--- src/rtl/shift_add_mult_ctrl_pkg.sv ---
// ----------------------------------------------------------------------------
// shift_add_mult_ctrl_pkg
//
// Shared definitions for the sequential shift-add multiplier:
//   - state_t      : FSM state encoding (IDLE, TEST, ADD, SHIFT, DONE)
//   - DEFAULT_WIDTH: default operand width in bits
//   - CNT_W        : width of the iteration down-counter
// ----------------------------------------------------------------------------
package shift_add_mult_ctrl_pkg;

    // Default operand width. Legal range is 2..8.
    localparam int DEFAULT_WIDTH = 4;

    // The iteration counter is 4 bits wide, so its load value must fit in it.
    localparam int CNT_W = 4;

    // FSM state encoding. Three bits leave three unused codes; the FSM
    // returns any of those to IDLE on the next edge.
    typedef enum logic [2:0] {
        ST_IDLE  = 3'd0,
        ST_TEST  = 3'd1,
        ST_ADD   = 3'd2,
        ST_SHIFT = 3'd3,
        ST_DONE  = 3'd4
    } state_t;

endpackage : shift_add_mult_ctrl_pkg

--- src/rtl/shift_add_mult_ctrl_down_counter_4b.sv ---
// ----------------------------------------------------------------------------
// down_counter_4b
//
// 4-bit loadable down-counter used as the multiplier's iteration counter.
//
// Ports:
//   clk      in   rising-edge clock
//   rst      in   synchronous, active-high reset (clears the count)
//   i_ld     in   load i_in into the count (has priority over i_cnt)
//   i_cnt    in   decrement the count by one
//   i_in     in   [3:0] load value
//   o_tcount out  terminal count: high while the count is zero
//
// The count does not wrap: a decrement request at zero leaves it at zero.
// ----------------------------------------------------------------------------
module down_counter_4b (
    input  logic       clk,
    input  logic       rst,
    input  logic       i_ld,
    input  logic       i_cnt,
    input  logic [3:0] i_in,
    output logic       o_tcount
);

    logic [3:0] r_count;

    always_ff @(posedge clk) begin
        if (rst) begin
            r_count <= 4'd0;
        end else if (i_ld) begin
            r_count <= i_in;
        end else if (i_cnt && (r_count != 4'd0)) begin
            r_count <= r_count - 4'd1;
        end
    end

    assign o_tcount = (r_count == 4'd0);

endmodule : down_counter_4b

--- src/rtl/shift_add_mult_ctrl.sv ---
// ----------------------------------------------------------------------------
// shift_add_mult_ctrl
//
// Sequential unsigned shift-add multiplier. One accepted start produces a
// 2*WIDTH-bit product after WIDTH iterations of TEST -> ADD -> SHIFT.
//
// Ports:
//   clk        in   rising-edge clock
//   rst        in   synchronous, active-high reset (any state)
//   start      in   request; only sampled in IDLE
//   a          in   [WIDTH-1:0] multiplicand, captured on the accepted start
//   b          in   [WIDTH-1:0] multiplier, captured on the accepted start
//   product    out  [2*WIDTH-1:0] result; valid in the done cycle, held after
//   busy       out  high in every TEST, ADD and SHIFT cycle
//   done       out  one-cycle pulse in the DONE state
//   state_dbg  out  [2:0] current FSM state (state_t encoding)
//
// Handshake: start is a level request that is accepted on any rising edge
// where the FSM is in IDLE and start is high; there is no ready/ack, a start
// seen in any other state is dropped. done marks the one cycle in which
// product first shows the new result.
//
// Datapath registers: M (multiplicand), A (accumulator), Q (multiplier / low
// product half), C (carry out of the add, shifted into A on the next SHIFT).
// ----------------------------------------------------------------------------
module shift_add_mult_ctrl
    import shift_add_mult_ctrl_pkg::*;
#(
    parameter int WIDTH = DEFAULT_WIDTH
) (
    input  logic                 clk,
    input  logic                 rst,
    input  logic                 start,
    input  logic [WIDTH-1:0]     a,
    input  logic [WIDTH-1:0]     b,
    output logic [2*WIDTH-1:0]   product,
    output logic                 busy,
    output logic                 done,
    output logic [2:0]           state_dbg
);

    // Iteration count loaded into the counter on an accepted start.
    localparam logic [CNT_W-1:0] LOAD_VAL = CNT_W'(WIDTH);

    // ------------------------------------------------------------------
    // State and datapath registers
    // ------------------------------------------------------------------
    state_t               r_state;
    state_t               w_next_state;

    logic [WIDTH-1:0]     r_m;
    logic [WIDTH-1:0]     r_a;
    logic [WIDTH-1:0]     r_q;
    logic                 r_c;
    logic [2*WIDTH-1:0]   r_product;

    // ------------------------------------------------------------------
    // FSM outputs / counter control
    // ------------------------------------------------------------------
    logic                 w_ld;
    logic                 w_cnt;
    logic                 w_busy;
    logic                 w_done;
    logic                 w_tcount;

    // (WIDTH+1)-bit sum; the top bit becomes the carry C.
    logic [WIDTH:0]       w_sum;

    assign w_sum = {1'b0, r_a} + {1'b0, r_m};

    // ------------------------------------------------------------------
    // Iteration counter
    // ------------------------------------------------------------------
    down_counter_4b u_iter_cnt (
        .clk      (clk),
        .rst      (rst),
        .i_ld     (w_ld),
        .i_cnt    (w_cnt),
        .i_in     (LOAD_VAL),
        .o_tcount (w_tcount)
    );

    // ------------------------------------------------------------------
    // FSM state register
    // ------------------------------------------------------------------
    always_ff @(posedge clk) begin
        if (rst) begin
            r_state <= ST_IDLE;
        end else begin
            r_state <= w_next_state;
        end
    end

    // ------------------------------------------------------------------
    // FSM next-state and outputs. ld is only raised in IDLE and cnt only
    // in SHIFT, so the two are mutually exclusive by construction.
    // ------------------------------------------------------------------
    always_comb begin
        w_next_state = ST_IDLE;
        w_ld         = 1'b0;
        w_cnt        = 1'b0;
        w_busy       = 1'b0;
        w_done       = 1'b0;

        case (r_state)
            ST_IDLE: begin
                if (start) begin
                    w_ld         = 1'b1;
                    w_next_state = ST_TEST;
                end else begin
                    w_next_state = ST_IDLE;
                end
            end

            ST_TEST: begin
                w_busy       = 1'b1;
                // Terminal count means all WIDTH shifts have been done.
                w_next_state = w_tcount ? ST_DONE : ST_ADD;
            end

            ST_ADD: begin
                w_busy       = 1'b1;
                w_next_state = ST_SHIFT;
            end

            ST_SHIFT: begin
                w_busy       = 1'b1;
                w_cnt        = 1'b1;
                w_next_state = ST_TEST;
            end

            ST_DONE: begin
                w_done       = 1'b1;
                w_next_state = ST_IDLE;
            end

            default: begin
                w_next_state = ST_IDLE;
            end
        endcase
    end

    // ------------------------------------------------------------------
    // Shift-add datapath
    // ------------------------------------------------------------------
    always_ff @(posedge clk) begin
        if (rst) begin
            r_m       <= '0;
            r_a       <= '0;
            r_q       <= '0;
            r_c       <= 1'b0;
            r_product <= '0;
        end else begin
            case (r_state)
                ST_IDLE: begin
                    if (start) begin
                        r_m <= a;
                        r_q <= b;
                        r_a <= '0;
                        r_c <= 1'b0;
                    end
                end

                ST_ADD: begin
                    // Add the multiplicand only when the current multiplier
                    // bit is set; otherwise A and C hold.
                    if (r_q[0]) begin
                        {r_c, r_a} <= w_sum;
                    end
                end

                ST_SHIFT: begin
                    // Logical right shift of {C,A,Q}: the carry drops into
                    // the top of A, A's LSB into the top of Q, C clears.
                    {r_c, r_a, r_q} <= {1'b0, r_c, r_a, r_q[WIDTH-1:1]};
                end

                ST_DONE: begin
                    r_product <= {r_a, r_q};
                end

                default: begin
                end
            endcase
        end
    end

    // ------------------------------------------------------------------
    // Outputs. The product register only updates at the edge that ends
    // DONE, so during the DONE cycle itself the fresh {A,Q} is forwarded;
    // A and Q are stable in DONE, so the value does not change at that edge.
    // ------------------------------------------------------------------
    assign product   = (r_state == ST_DONE) ? {r_a, r_q} : r_product;
    assign busy      = w_busy;
    assign done      = w_done;
    assign state_dbg = r_state;

endmodule : shift_add_mult_ctrl
--- config.mk ---
export PLATFORM = asap7
export DESIGN_NAME = shift_add_mult_ctrl
export DESIGN_NICKNAME = d
export VERILOG_FILES = /design/src/rtl/shift_add_mult_ctrl_pkg.sv /design/src/rtl/shift_add_mult_ctrl_down_counter_4b.sv /design/src/rtl/shift_add_mult_ctrl.sv
export SDC_FILE = /design/constraint.sdc
export NUM_CORES = 1
export LEC_CHECK = 0
export ABC_AREA = 1
export BUFFER_PORTS_ARGS = -buffer_cell BUFx2_ASAP7_75t_R
export CAP_MARGIN = 5
export CORE_MARGIN = 0.75
export CORE_UTILIZATION = 52
export CORNER = BC
export DETAILED_ROUTE_END_ITERATION = 8
export PLACE_DENSITY = 0.73
export SETUP_SLACK_MARGIN = 40.0
export SYNTH_ARGS = -nofsm -noshare
export SYNTH_HDL_FRONTEND = slang
export SYNTH_SLANG_ARGS = --single-unit
--- constraint.sdc ---
# times in ps, capacitances in fF
create_clock -name clk -period 444 [get_ports clk]
set_clock_uncertainty 10 [all_clocks]
set_input_delay 22.2 -clock clk [delete_from_list [all_inputs] [get_ports clk]]
set_output_delay 22.2 -clock clk [all_outputs]
set_load 3 [all_outputs]
==> summary.md, run 1 <==
| Metric | Value |
|---|---|
| # setup viols final | 0 |
| Area contributors post-synth | DFFHQNx1, AOI21x1, NAND2x1 |
| Asr flop ratio synth | 0% |
| Actual slew at the worst max-slew pin | 87.5 ps |
| Largest net degree at the start of global routing | 18 |
| GP Congestion | 0.516 |
| Worst path max stage delay | 60 ps |
| Critical path class | flop to primary output |
| Detail Route Antenna Nets | 0 |
| Fill cells | 237 |
| Crit. Startpoint | state_dbg[0] |
| Cells on worst reg2reg path | 6 |
| Final-report hold violation count | 0 |
| IO buf count | 23 |
| FF+latch count, synth | 28 |
| CP Launch Type | flop |
| Num rows | 24 |
| CP Cell Sequence | NAND2x2, NOR2x2, AO21x2, BUFx2 |
| Crit path max fanout | 17 |
| Later-pin clock latency in the skew report | 38 ps |
| Dpl hpwl | 279 um |
| Hold crit path type | primary input to flop |
| R2R Setup Slk | 241 ps |
| Gr usage total | 7.05% |
| Worst VDD drop | 1.83 mV |
| Global-route wire length before repair | 612 um |
| Setup ws final | 202 ps |
| Post-synth top area share | 36.1% |
| Die ar. | 65.5 um2 |
| Vias | 1538 |
| Reg-to-reg endpoint | r_q[3] |
| Syn avg cell area | 0.131 um2 |
| Pins Over Slew Limit | 0 |
| Synth unique cells | 30 |
| Synthesized area | 22.6 um2 |
| Worst slew margin | 72.7% |
| Wl on M2 | 141 um |
| Register area | 8.16 um2 |
| Multi-input logic area | 12.6 um2 |
| M4 wire len | 18 um |
| Critical path depth in cells | 4 |
| Setup TNS | 0 ps |
| Top_reg_cell synth | DFFHQNx1 |
| Leakage | 16.5 nW |
| Critical Path AT | 210 ps |
| Fin crit share | 54.6% |
| Layout area overhead | 17.5% |
| Reg2reg start | state_dbg[2] |
| CTS tree | built |
| Status | finished, final reports clean |
| CTS Buf Count | 3 |
| Post-route DRC | 0 |
| DIE HEIGHT | 8.09 um |
| CP top delay family | flip-flops |
| Reg clk slew, reported paths | 35 ps |
| Routed wire length | 357 um |
| Clk root buf | BUFx2 |
| Post-Syn Nets | 185 |
| Top Layer Used | M5 |
| Slowest cell on the critical path | DFFHQNx1 |
| Total grt overflow | 0 |
| CTS H-tree lvls | 1 |
| DR WL/cell | 1.38 um |
| Post-Synthesis Cells | 173 |
| Via density | 5.94 |
| Critical Path Sink Type | primary output |
| Chip width | 8.09 um |
| Dpl ws | 250 ps |
| Max-cap violations | 0 |
| Ant. Diodes | 0 |
| Ports | 24 |
| Vias in the first global route | 1494 |
| Final #Nets | 224 |
| Setup crit end | product[5] |
| Power density over the cells | 7940 nW/um2 |
| CP required | 412 ps |
| Cell taking the most area after synthesis | DFFHQNx1 |
| Sequential share of the synthesized area | 36.1% |
| WL M3 | 190 um |
| Ratio of cells with drive above 1 in the final layout | 40.3% |
| CTS Buffer Depth | 2 |
| Post-CTS sizing | 0 |
| First DRT Iteration DRCs | 5 |
| DR pass1 iterations | 2 |
| Core ar. | 42.7 um2 |
| Unrepaired setup endpoints after global routing | false |
| Max Fclk | 4130 MHz |
| Warnings from Yosys | 1 |
| Minimum clock period after layout | 242 ps |
| Initial Utilization | 53.0% |
| # clock sinks | 28 |
| Crit path buf inv count | 1 |
==> routing by layer <==
metal / vias up / global-route usage (%)
M1: 634 / -
M2: 846 / 14.4
M3: 44 / 15.7
M4: 14 / 2.13
M5: 0 / 1.52
M6: 0 / 0
M7: - / 0
==> synthesized netlist by cell type (5+ instances only) <==
cell type  number
DFFHQNx1       28
INVx1          20
NAND2x1        19
NOR2x1         17
AOI21x1        15
AND2x4          8
AO21x2          8
AOI22x1         7
OAI21x1         6
AO21x1          5
OA211x2         5
==> worst min-delay path by stage <==
stage	start	endpoint	slack, ps	cells after the start
after floorplan	b[0]	r_q[0]	16	2
after global placement	b[1]	r_q[1]	30	3
after detailed placement	b[1]	r_q[1]	30	3
after CTS	a[3]	r_m[3]	3	3
after global routing	a[2]	r_m[2]	1	3
final	a[3]	r_m[3]	3	3
==> timing repair <==
action,CTS,global route
endpoints found under the hold margin,10,0
setup buffers,0,0
hold buffers,17,0
==> state kept, by name, indices dropped and copies added (netlist names) <==
register and cells:
r_q 4, u_iter_cnt.r_count 4, r_c 1, r_m 4, r_a 4, state_dbg 3
r_product 8
==> kinds of logic (layout without fill, tap and decap cells) <==
family | count (synthesis) | after routing | share of synthesized area [%]
AOI/OAI and AO/OA | 49 | 49 | 25.1
xor gates and xnor gates | 2 | 2 | 1.42
adders and majority gates | 1 | 1 | 0.903
buffers and inverters | 30 | 68 | 8.06
DFF | 28 | 28 | 36.1
and+or+nand+nor | 63 | 63 | 28.4
==> cell usage in the layout, fill, tap and decap left out, drive strengths merged, types with 2 or more instances in the layout <==
cell and instances:
OA211 5, DFFHQN 28, AOI22 7, NAND2 22, OR2 2, AO21 13
BUF 44, NOR2 21, AND3 3, AOI21 15, OAI21 6, AND2 12
INV 24
==> worst reg2reg max path: cells and delay by family (launching register included) <==
kind,cells,stage delay (ps)
compound gates,1,9
buf+inv,1,16
flops,1,63
simple gates,4,99
==> where the power goes <==
| part | internal (mW) | leakage (nW) | switching [mW] | total [mW] |
|---|---|---|---|---|
| logic | 0.0237 | 11.7 | 0.0314 | 0.0551 |
| clock network | 0.0147 | 0.217 | 0.0288 | 0.0435 |
| registers | 0.103 | 4.57 | 0.00907 | 0.112 |
==> per-stage QoR <==
stage | utilization, % | hold WS (ps) | instances | total power [mW] | area (um2)
floorplan | - | 16.4 | 173 | 0.162 | 22.6
global placement | 58.5 | 29.7 | 238 | 0.167 | 25.0
detailed placement | 58.5 | 29.9 | 238 | 0.168 | 25.0
CTS | 62.2 | 2.67 | 259 | 0.211 | 26.6
global route | 62.2 | 1.13 | 259 | 0.217 | 26.6
finish | 62.2 | 2.74 | 259 | 0.211 | 26.6
==> cell type report <==
class	count	area share, %
Multi-Input combinational cell	115	47.5
Sequential cell	28	30.7
Timing Repair Buffer	40	11.0
Tap cell	48	5.27
Inverter	24	4.23
Clock buffer	4	1.26
Power figures use the tool's default switching activity.
==> inputs of run 2 (changes only) <==
- ABC_AREA: 1 -> 0
- clock period: 444 -> 248 ps (I/O delays scaled with it)
==> summary.md, run 2 <==
| Metric | Value |
|---|---|
| Leakage | 16.9 nW (+2.2%) |
| Core ar. | 40.2 um2 (-5.7%) |
| Detail Route Antenna Nets | 0 (unchanged) |
| Reg clk slew, reported paths | 35 ps (about the same) |
| Commonest non-fill, non-tap cell in the layout | BUFx2 |
| Chip width | 8.01 um (-1.0%) |
| Critical Path Sink Type | flop |
| DIE HEIGHT | 8.01 um (-1.0%) |
| Total grt overflow | 0 (unchanged) |
| Flip-flop count of the largest register after layout | 8 (unchanged) |
| Asr flop ratio synth | 0% (unchanged) |
| Actual slew at the worst max-slew pin | 133 ps (+45.7 ps) |
| Fill cells | 223 (-5.9%) |
| Reg2reg start | state_dbg[0] |
| Unrepaired setup endpoints after global routing | true |
| Setup ws final | 46.7 ps (-155 ps) |
| Global-route wire length before repair | 702 um (+15%) |
| CTS Buf Count | 3 (unchanged) |
| Die ar. | 64.2 um2 (-2.0%) |
| Hold WS | 5.14 ps (+2.40 ps) |
| Largest Register | r_product |
| Post-Syn Nets | 171 (-7.6%) |
| Worst Hold End | r_m[1] |
| Pins Over Slew Limit | 0 (unchanged) |
| Commonest cells post-synth | DFFHQNx1, AOI21x1, OA211x2, OA21x2 |
| Max-cap violations | 0 (unchanged) |
| GP Congestion | 0.496 (-3.8%) |
| Syn avg cell area | 0.139 um2 (+6.1%) |
| FF+latch count, synth | 28 (unchanged) |
| Ant. Diodes | 0 (unchanged) |
| Cell taking the most area after synthesis | DFFHQNx1 |
| Routed wire length | 411 um (+15%) |
| Synth unique cells | 32 (+6.7%) |
| # clock sinks | 28 (unchanged) |
| M4 wire len | 23 um (+28%) |
| Final-report hold violation count | 0 (unchanged) |
| Design Area, Final | 26.8 um2 (+0.88%) |
| IO buf count | 23 (unchanged) |
| Synthesized area | 22.0 um2 (-2.5%) |
| R2R Setup Slk | 47 ps (-194 ps) |
| CP required | 267 ps (-145 ps) |
| Via density | 6.56 (+11%) |
| Fin crit share | 81.2% |
| Hold crit path type | primary input to flop |
| Warnings from Yosys | 1 (unchanged) |
| Later-pin clock latency in the skew report | 39 ps (about the same) |
| Hold Path Depth | 4 (+1) |
| Status | finished, final reports clean |
| Power density over the cells | 14400 nW/um2 (+81%) |
| Wl on M2 | 163 um (+16%) |
| DR WL/cell | 1.64 um (+19%) |
| Num rows | 23 (-4.2%) |
| Top Layer Used | M5 |
| CTS Buffer Depth | 2 (unchanged) |
| Final Total Pwr | 0.385 mW (+83%) |
| Sequential share of the synthesized area | 37.0% (+0.93 points) |
| WL M3 | 218 um (+15%) |
| Gr usage total | 8.13% (+1.1 points) |
| Vias | 1647 (+7.1%) |
| Top_reg_cell synth | DFFHQNx1 |
| Cells on worst reg2reg path | 7 (+1) |
| Vias in the first global route | 1614 (+8.0%) |
| Initial Utilization | 54.8% (+1.8 points) |
| Dominant cell by count in the synthesized netlist | DFFHQNx1 |
| Crit path max fanout | 11 (-6) |
| Clk root buf | BUFx2 |
| Post-synth top area share | 37.0% (+0.93 points) |
| First DRT Iteration DRCs | 27 (+22) |
| Worst slew margin | 58.4% (-14 points) |
| CTS tree | built |
| Area contributors post-synth | DFFHQNx1, AOI21x1, OA211x2 |
| Critical path class | flop to flop |
| CP Launch Type | flop |
| Max Fclk | 4970 MHz |
| Worst VDD drop | 4.74 mV (+160%) |
| Largest net degree at the start of global routing | 24 (+6) |
| Dpl hpwl | 284 um (+1.9%) |
| Hold Startpoint | a[1] |
| Commonest non-fill, non-tap cells in the layout | BUFx2, DFFHQNx1, AOI21x1 |
| Post-route DRC | 0 (unchanged) |
| Ratio of cells with drive above 1 in the final layout | 53.2% (+13 points) |
| Minimum clock period after layout | 201 ps |
| DR pass1 iterations | 3 (+1) |
| Layout area overhead | 21.6% |
| Ports | 24 (unchanged) |
| CTS H-tree lvls | 1 (unchanged) |
| Cell Area, Placed | 24.2 um2 (-3.0%) |
| Setup TNS | 0 ps (unchanged) |
| # setup viols final | 0 (unchanged) |
| Reg-to-reg endpoint | r_q[1] |
| Dpl ws | 44.5 ps (-205 ps) |
| Critical Path AT | 220 ps (+10 ps) |
| Post-Synthesis Cells | 159 (-8.1%) |
| Final #Nets | 218 (-2.7%) |
==> run 2: cells by family (layout without fill, tap and decap cells) <==
family / after synthesis / in the layout / share of synthesized area (%)
and+or+nand+nor: 50 / 51 / 23.3
DFF: 28 / 28 / 37.0
xor gates and xnor gates: 4 / 4 / 2.91
adders and majority gates: 1 / 1 / 0.926
AOI/OAI and AO/OA: 53 / 53 / 28.7
buffers and inverters: 23 / 68 / 7.08
==> run 2: worst max-delay path: stages, from the launching register on <==
cell	delay, ps
DFFHQNx2	51
BUFx3	25
INVx2	16
AND3x2	30
BUFx3	23
AOI22x1	10
BUFx2	17
AOI21x1	7
==> run 2: layer usage <==
metal  GRT usage (%)  up-vias
M1                 -      654
M5              1.52        0
M7                 0        -
M2              18.2      909
M4              1.64       16
M6                 0        0
M3              17.7       68
==> run 2: worst max-delay path by stage <==
stage / start / slack [ps] / endpoint
2_1_floorplan: r_m[0] / 59 / r_a[2]
3_3_place_gp: state_dbg[1] / 47 / r_q[1]
3_5_place_dp: state_dbg[1] / 45 / r_q[2]
4_1_cts: state_dbg[0] / 44 / r_q[2]
5_1_grt: state_dbg[1] / 39 / r_q[3]
6_report: state_dbg[0] / 47 / r_q[1]
==> run 2: final cells by class <==
cell class / count / area, um2 / share of cell area [%]
inverters: 12 / 0.569 / 2.12
flip-flops and latches: 28 / 8.21 / 30.6
clock buffers: 4 / 0.335 / 1.25
repair buffers: 52 / 3.86 / 14.4
well taps: 46 / 1.34 / 5.01
multi-input cells: 109 / 12.5 / 46.6
==> run 2: power by group <==
part / switching (mW) / leakage, nW / total (mW) / internal, mW
Combinational: 0.0530 / 12.0 / 0.107 / 0.0544
Clock: 0.0517 / 0.217 / 0.0781 / 0.0264
Sequential: 0.0145 / 4.70 / 0.200 / 0.185
Total: 0.119 / 16.9 / 0.385 / 0.266
==> run 2: timing repair <==
| item | in CTS | in global routing |
|---|---|---|
| hold buffers | 24 | 0 |
| gates cloned | 0 | 1 |
| setup buffers | 3 | 0 |
| endpoints found under the hold margin | 9 | 0 |
| endpoints found under the setup margin | 10 | 12 |
| gates resized for setup | 3 | 2 |
| pin swaps | 0 | 1 |
==> run 2: stage by stage <==
step	std cells	util [%]
after floorplan	159	-
after global placement	219	60.3
after detailed placement	219	60.3
after CTS	250	66.2
after global routing	251	66.6
final	251	66.6
==> inputs of run 3 (changes only) <==
- ABC_AREA: 0 -> 1
- PLACE_DENSITY: 0.73 -> 0.75
- clock period: 248 -> 170 ps (I/O delays scaled with it)
==> summary.md, run 3 (synthesis results as in run 1) <==
| Metric | Value |
|---|---|
| Status | complete, but fails checks |
| Failing checks | setup timing |
| Ports | 24 (unchanged) |
| Routed wire length | 478 um (+16%) |
| Fin crit share | 116% |
| Initial Utilization | 53.0% (-1.8 points) |
| Crit path max fanout | 6 (-5) |
| First DRT Iteration DRCs | 25 (-7.4%) |
| Layout area overhead | 44.6% |
| Gr usage total | 8.58% (+0.44 points) |
| Global-route wire length before repair | 732 um (+4.3%) |
| CTS tree | built |
| Core ar. | 42.7 um2 (+6.1%) |
| Dpl ws | 2.75 ps (-41.8 ps) |
| Dpl hpwl | 303 um (+6.8%) |
| Minimum clock period after layout | 196 ps |
| Worst slew margin | 72.2% (+14 points) |
| DR pass1 iterations | 2 (-1) |
| Later-pin clock latency in the skew report | 41 ps (+2 ps) |
| CTS Buf Count | 3 (unchanged) |
| CTS Buffer Depth | 2 (unchanged) |
| Crit path buf inv count | 3 (-1) |
| Num rows | 24 (+4.3%) |
| Largest net degree at the start of global routing | 17 (-29%) |
| Unrepaired setup endpoints after global routing | true |
| # setup viols final | 29 (+29) |
| Final #Nets | 271 (+24%) |
| Largest Register | r_product |
| Actual slew at the worst max-slew pin | 88.9 ps (-44.3 ps) |
| Design Area, Final | 32.7 um2 (+22%) |
| Finished Layout Cells | 306 (+22%) |
| Total grt overflow | 0 (unchanged) |
| Worst VDD drop | 4.37 mV (-7.8%) |
| CP Cell Sequence | BUFx6f, NOR2x2, BUFx6f, NOR2x1, AO21x2, BUFx6f |
| CTS H-tree lvls | 1 (unchanged) |
| Final-report hold violation count | 0 (unchanged) |
| Power density over the cells | 18800 nW/um2 (+31%) |
| Setup ws final | -26.4 ps (-73.1 ps) |
| Clk root buf | BUFx2 |
| Commonest non-fill, non-tap cell in the layout | BUFx2 |
| Most numerous cell on the critical path | BUFx6f |
| Via density | 5.89 (-10%) |
| Critical path class | flop to primary output |
| Detail Route Antenna Nets | 0 (unchanged) |
| # clock sinks | 28 (unchanged) |
| Critical Path Sink Type | primary output |
| Vias | 1802 (+9.4%) |
| Cell Area, Placed | 26.3 um2 (+8.3%) |
| Slowest cell on the critical path | DFFHQNx2 |
| DIE HEIGHT | 8.09 um (+1.0%) |
| CP top delay family | flip-flops |
| Max Fclk | 5090 MHz |
| Die ar. | 65.5 um2 (+2.1%) |
| Flip-flop count of the largest register after layout | 8 (unchanged) |
| Post-route DRC | 0 (unchanged) |
| Worst path max stage delay | 50 ps (about the same) |
| Max-cap violations | 0 (unchanged) |
| Reg clk slew, reported paths | 39 ps (+4 ps) |
| Leakage | 23.9 nW (+41%) |
| Ratio of cells with drive above 1 in the final layout | 56.2% (+3.0 points) |
| GP Congestion | 0.504 (+1.6%) |
| R2R Setup Slk | -18 ps (-65 ps) |
| Commonest non-fill, non-tap cells in the layout | BUFx2, DFFHQNx1, BUFx6f |
| Fill cells | 197 (-12%) |
| Pins Over Slew Limit | 0 (unchanged) |
| Vias in the first global route | 1680 (+4.1%) |
| Placed cells | 250 (+14%) |
| Ant. Diodes | 0 (unchanged) |
| CP required | 152 ps (-115 ps) |
| CP Launch Type | flop |
| Hold crit path type | primary input to flop |
| Chip width | 8.09 um (+1.0%) |
| DR WL/cell | 1.56 um (-4.6%) |
| IO buf count | 23 (unchanged) |
| Critical Path AT | 178 ps (-42 ps) |
## run 3: final cells by class
type                       instances  area (um2)  area share (%)
tap                               48        1.40            4.28
inverter                          24        1.30            3.97
multi-input combinational        115        13.1            40.0
timing repair inverter             1      0.0875           0.267
clock inverter                     1      0.0729           0.223
timing repair buffer              86        8.34            25.5
sequential                        28        8.19            25.1
clock buffer                       3       0.219           0.669
## run 3: where the power goes
group / internal [mW] / leakage [nW] / switching (mW)
clock network: 0.0281 / 0.179 / 0.0825
logic: 0.108 / 19.0 / 0.109
registers: 0.270 / 4.66 / 0.0180
total: 0.406 / 23.9 / 0.209
## run 3: path summary, 6_finish.rpt
check	from	to	cells after the start
worst max-delay path	state_dbg[2]	product[5]	6
worst min-delay path	rst	state_dbg[0]	5
worst max register to register	state_dbg[1]	r_a[1]	8
worst min register to register	u_iter_cnt.r_count[2]	state_dbg[2]	1
## run 3: timing repair
| action | 4_1_cts | 5_1_grt |
|---|---|---|
| hold buffers | 26 | 3 |
| setup buffers | 12 | 9 |
| hold endpoints to repair | 16 | 3 |
| endpoints found under the setup margin | 40 | 41 |
| pin swaps | 8 | 17 |
| gates cloned | 2 | 0 |
| gates resized for setup | 32 | 28 |
## run 3: per-layer routing
metal	vias up	wire, um	GRT usage, %
M1	727	-	-
M2	968	169	17.4
M4	15	28	1.94
M6	0	0	0
M7	-	0	0
M3	92	270	19.5
M5	0	9	2.04
## run 3: worst reg2reg max path, delay by kind of cell, from the launching register on
family / cells / stage delay (ps)
flops: 1 / 53
compound gates: 4 / 67
simple gates: 1 / 10
buf+inv: 3 / 38
## run 3: per-stage QoR
step	utilization [%]	power [mW]	setup TNS, ps	hold slack [ps]
finish	76.6	0.615	-368	4.11
global route	76.6	0.629	-503	4.54
CTS	72.0	0.587	-234	0.405
detailed placement	61.5	0.453	0	16.4
global placement	61.5	0.450	0	15.8
floorplan	-	0.424	-13.4	2.74
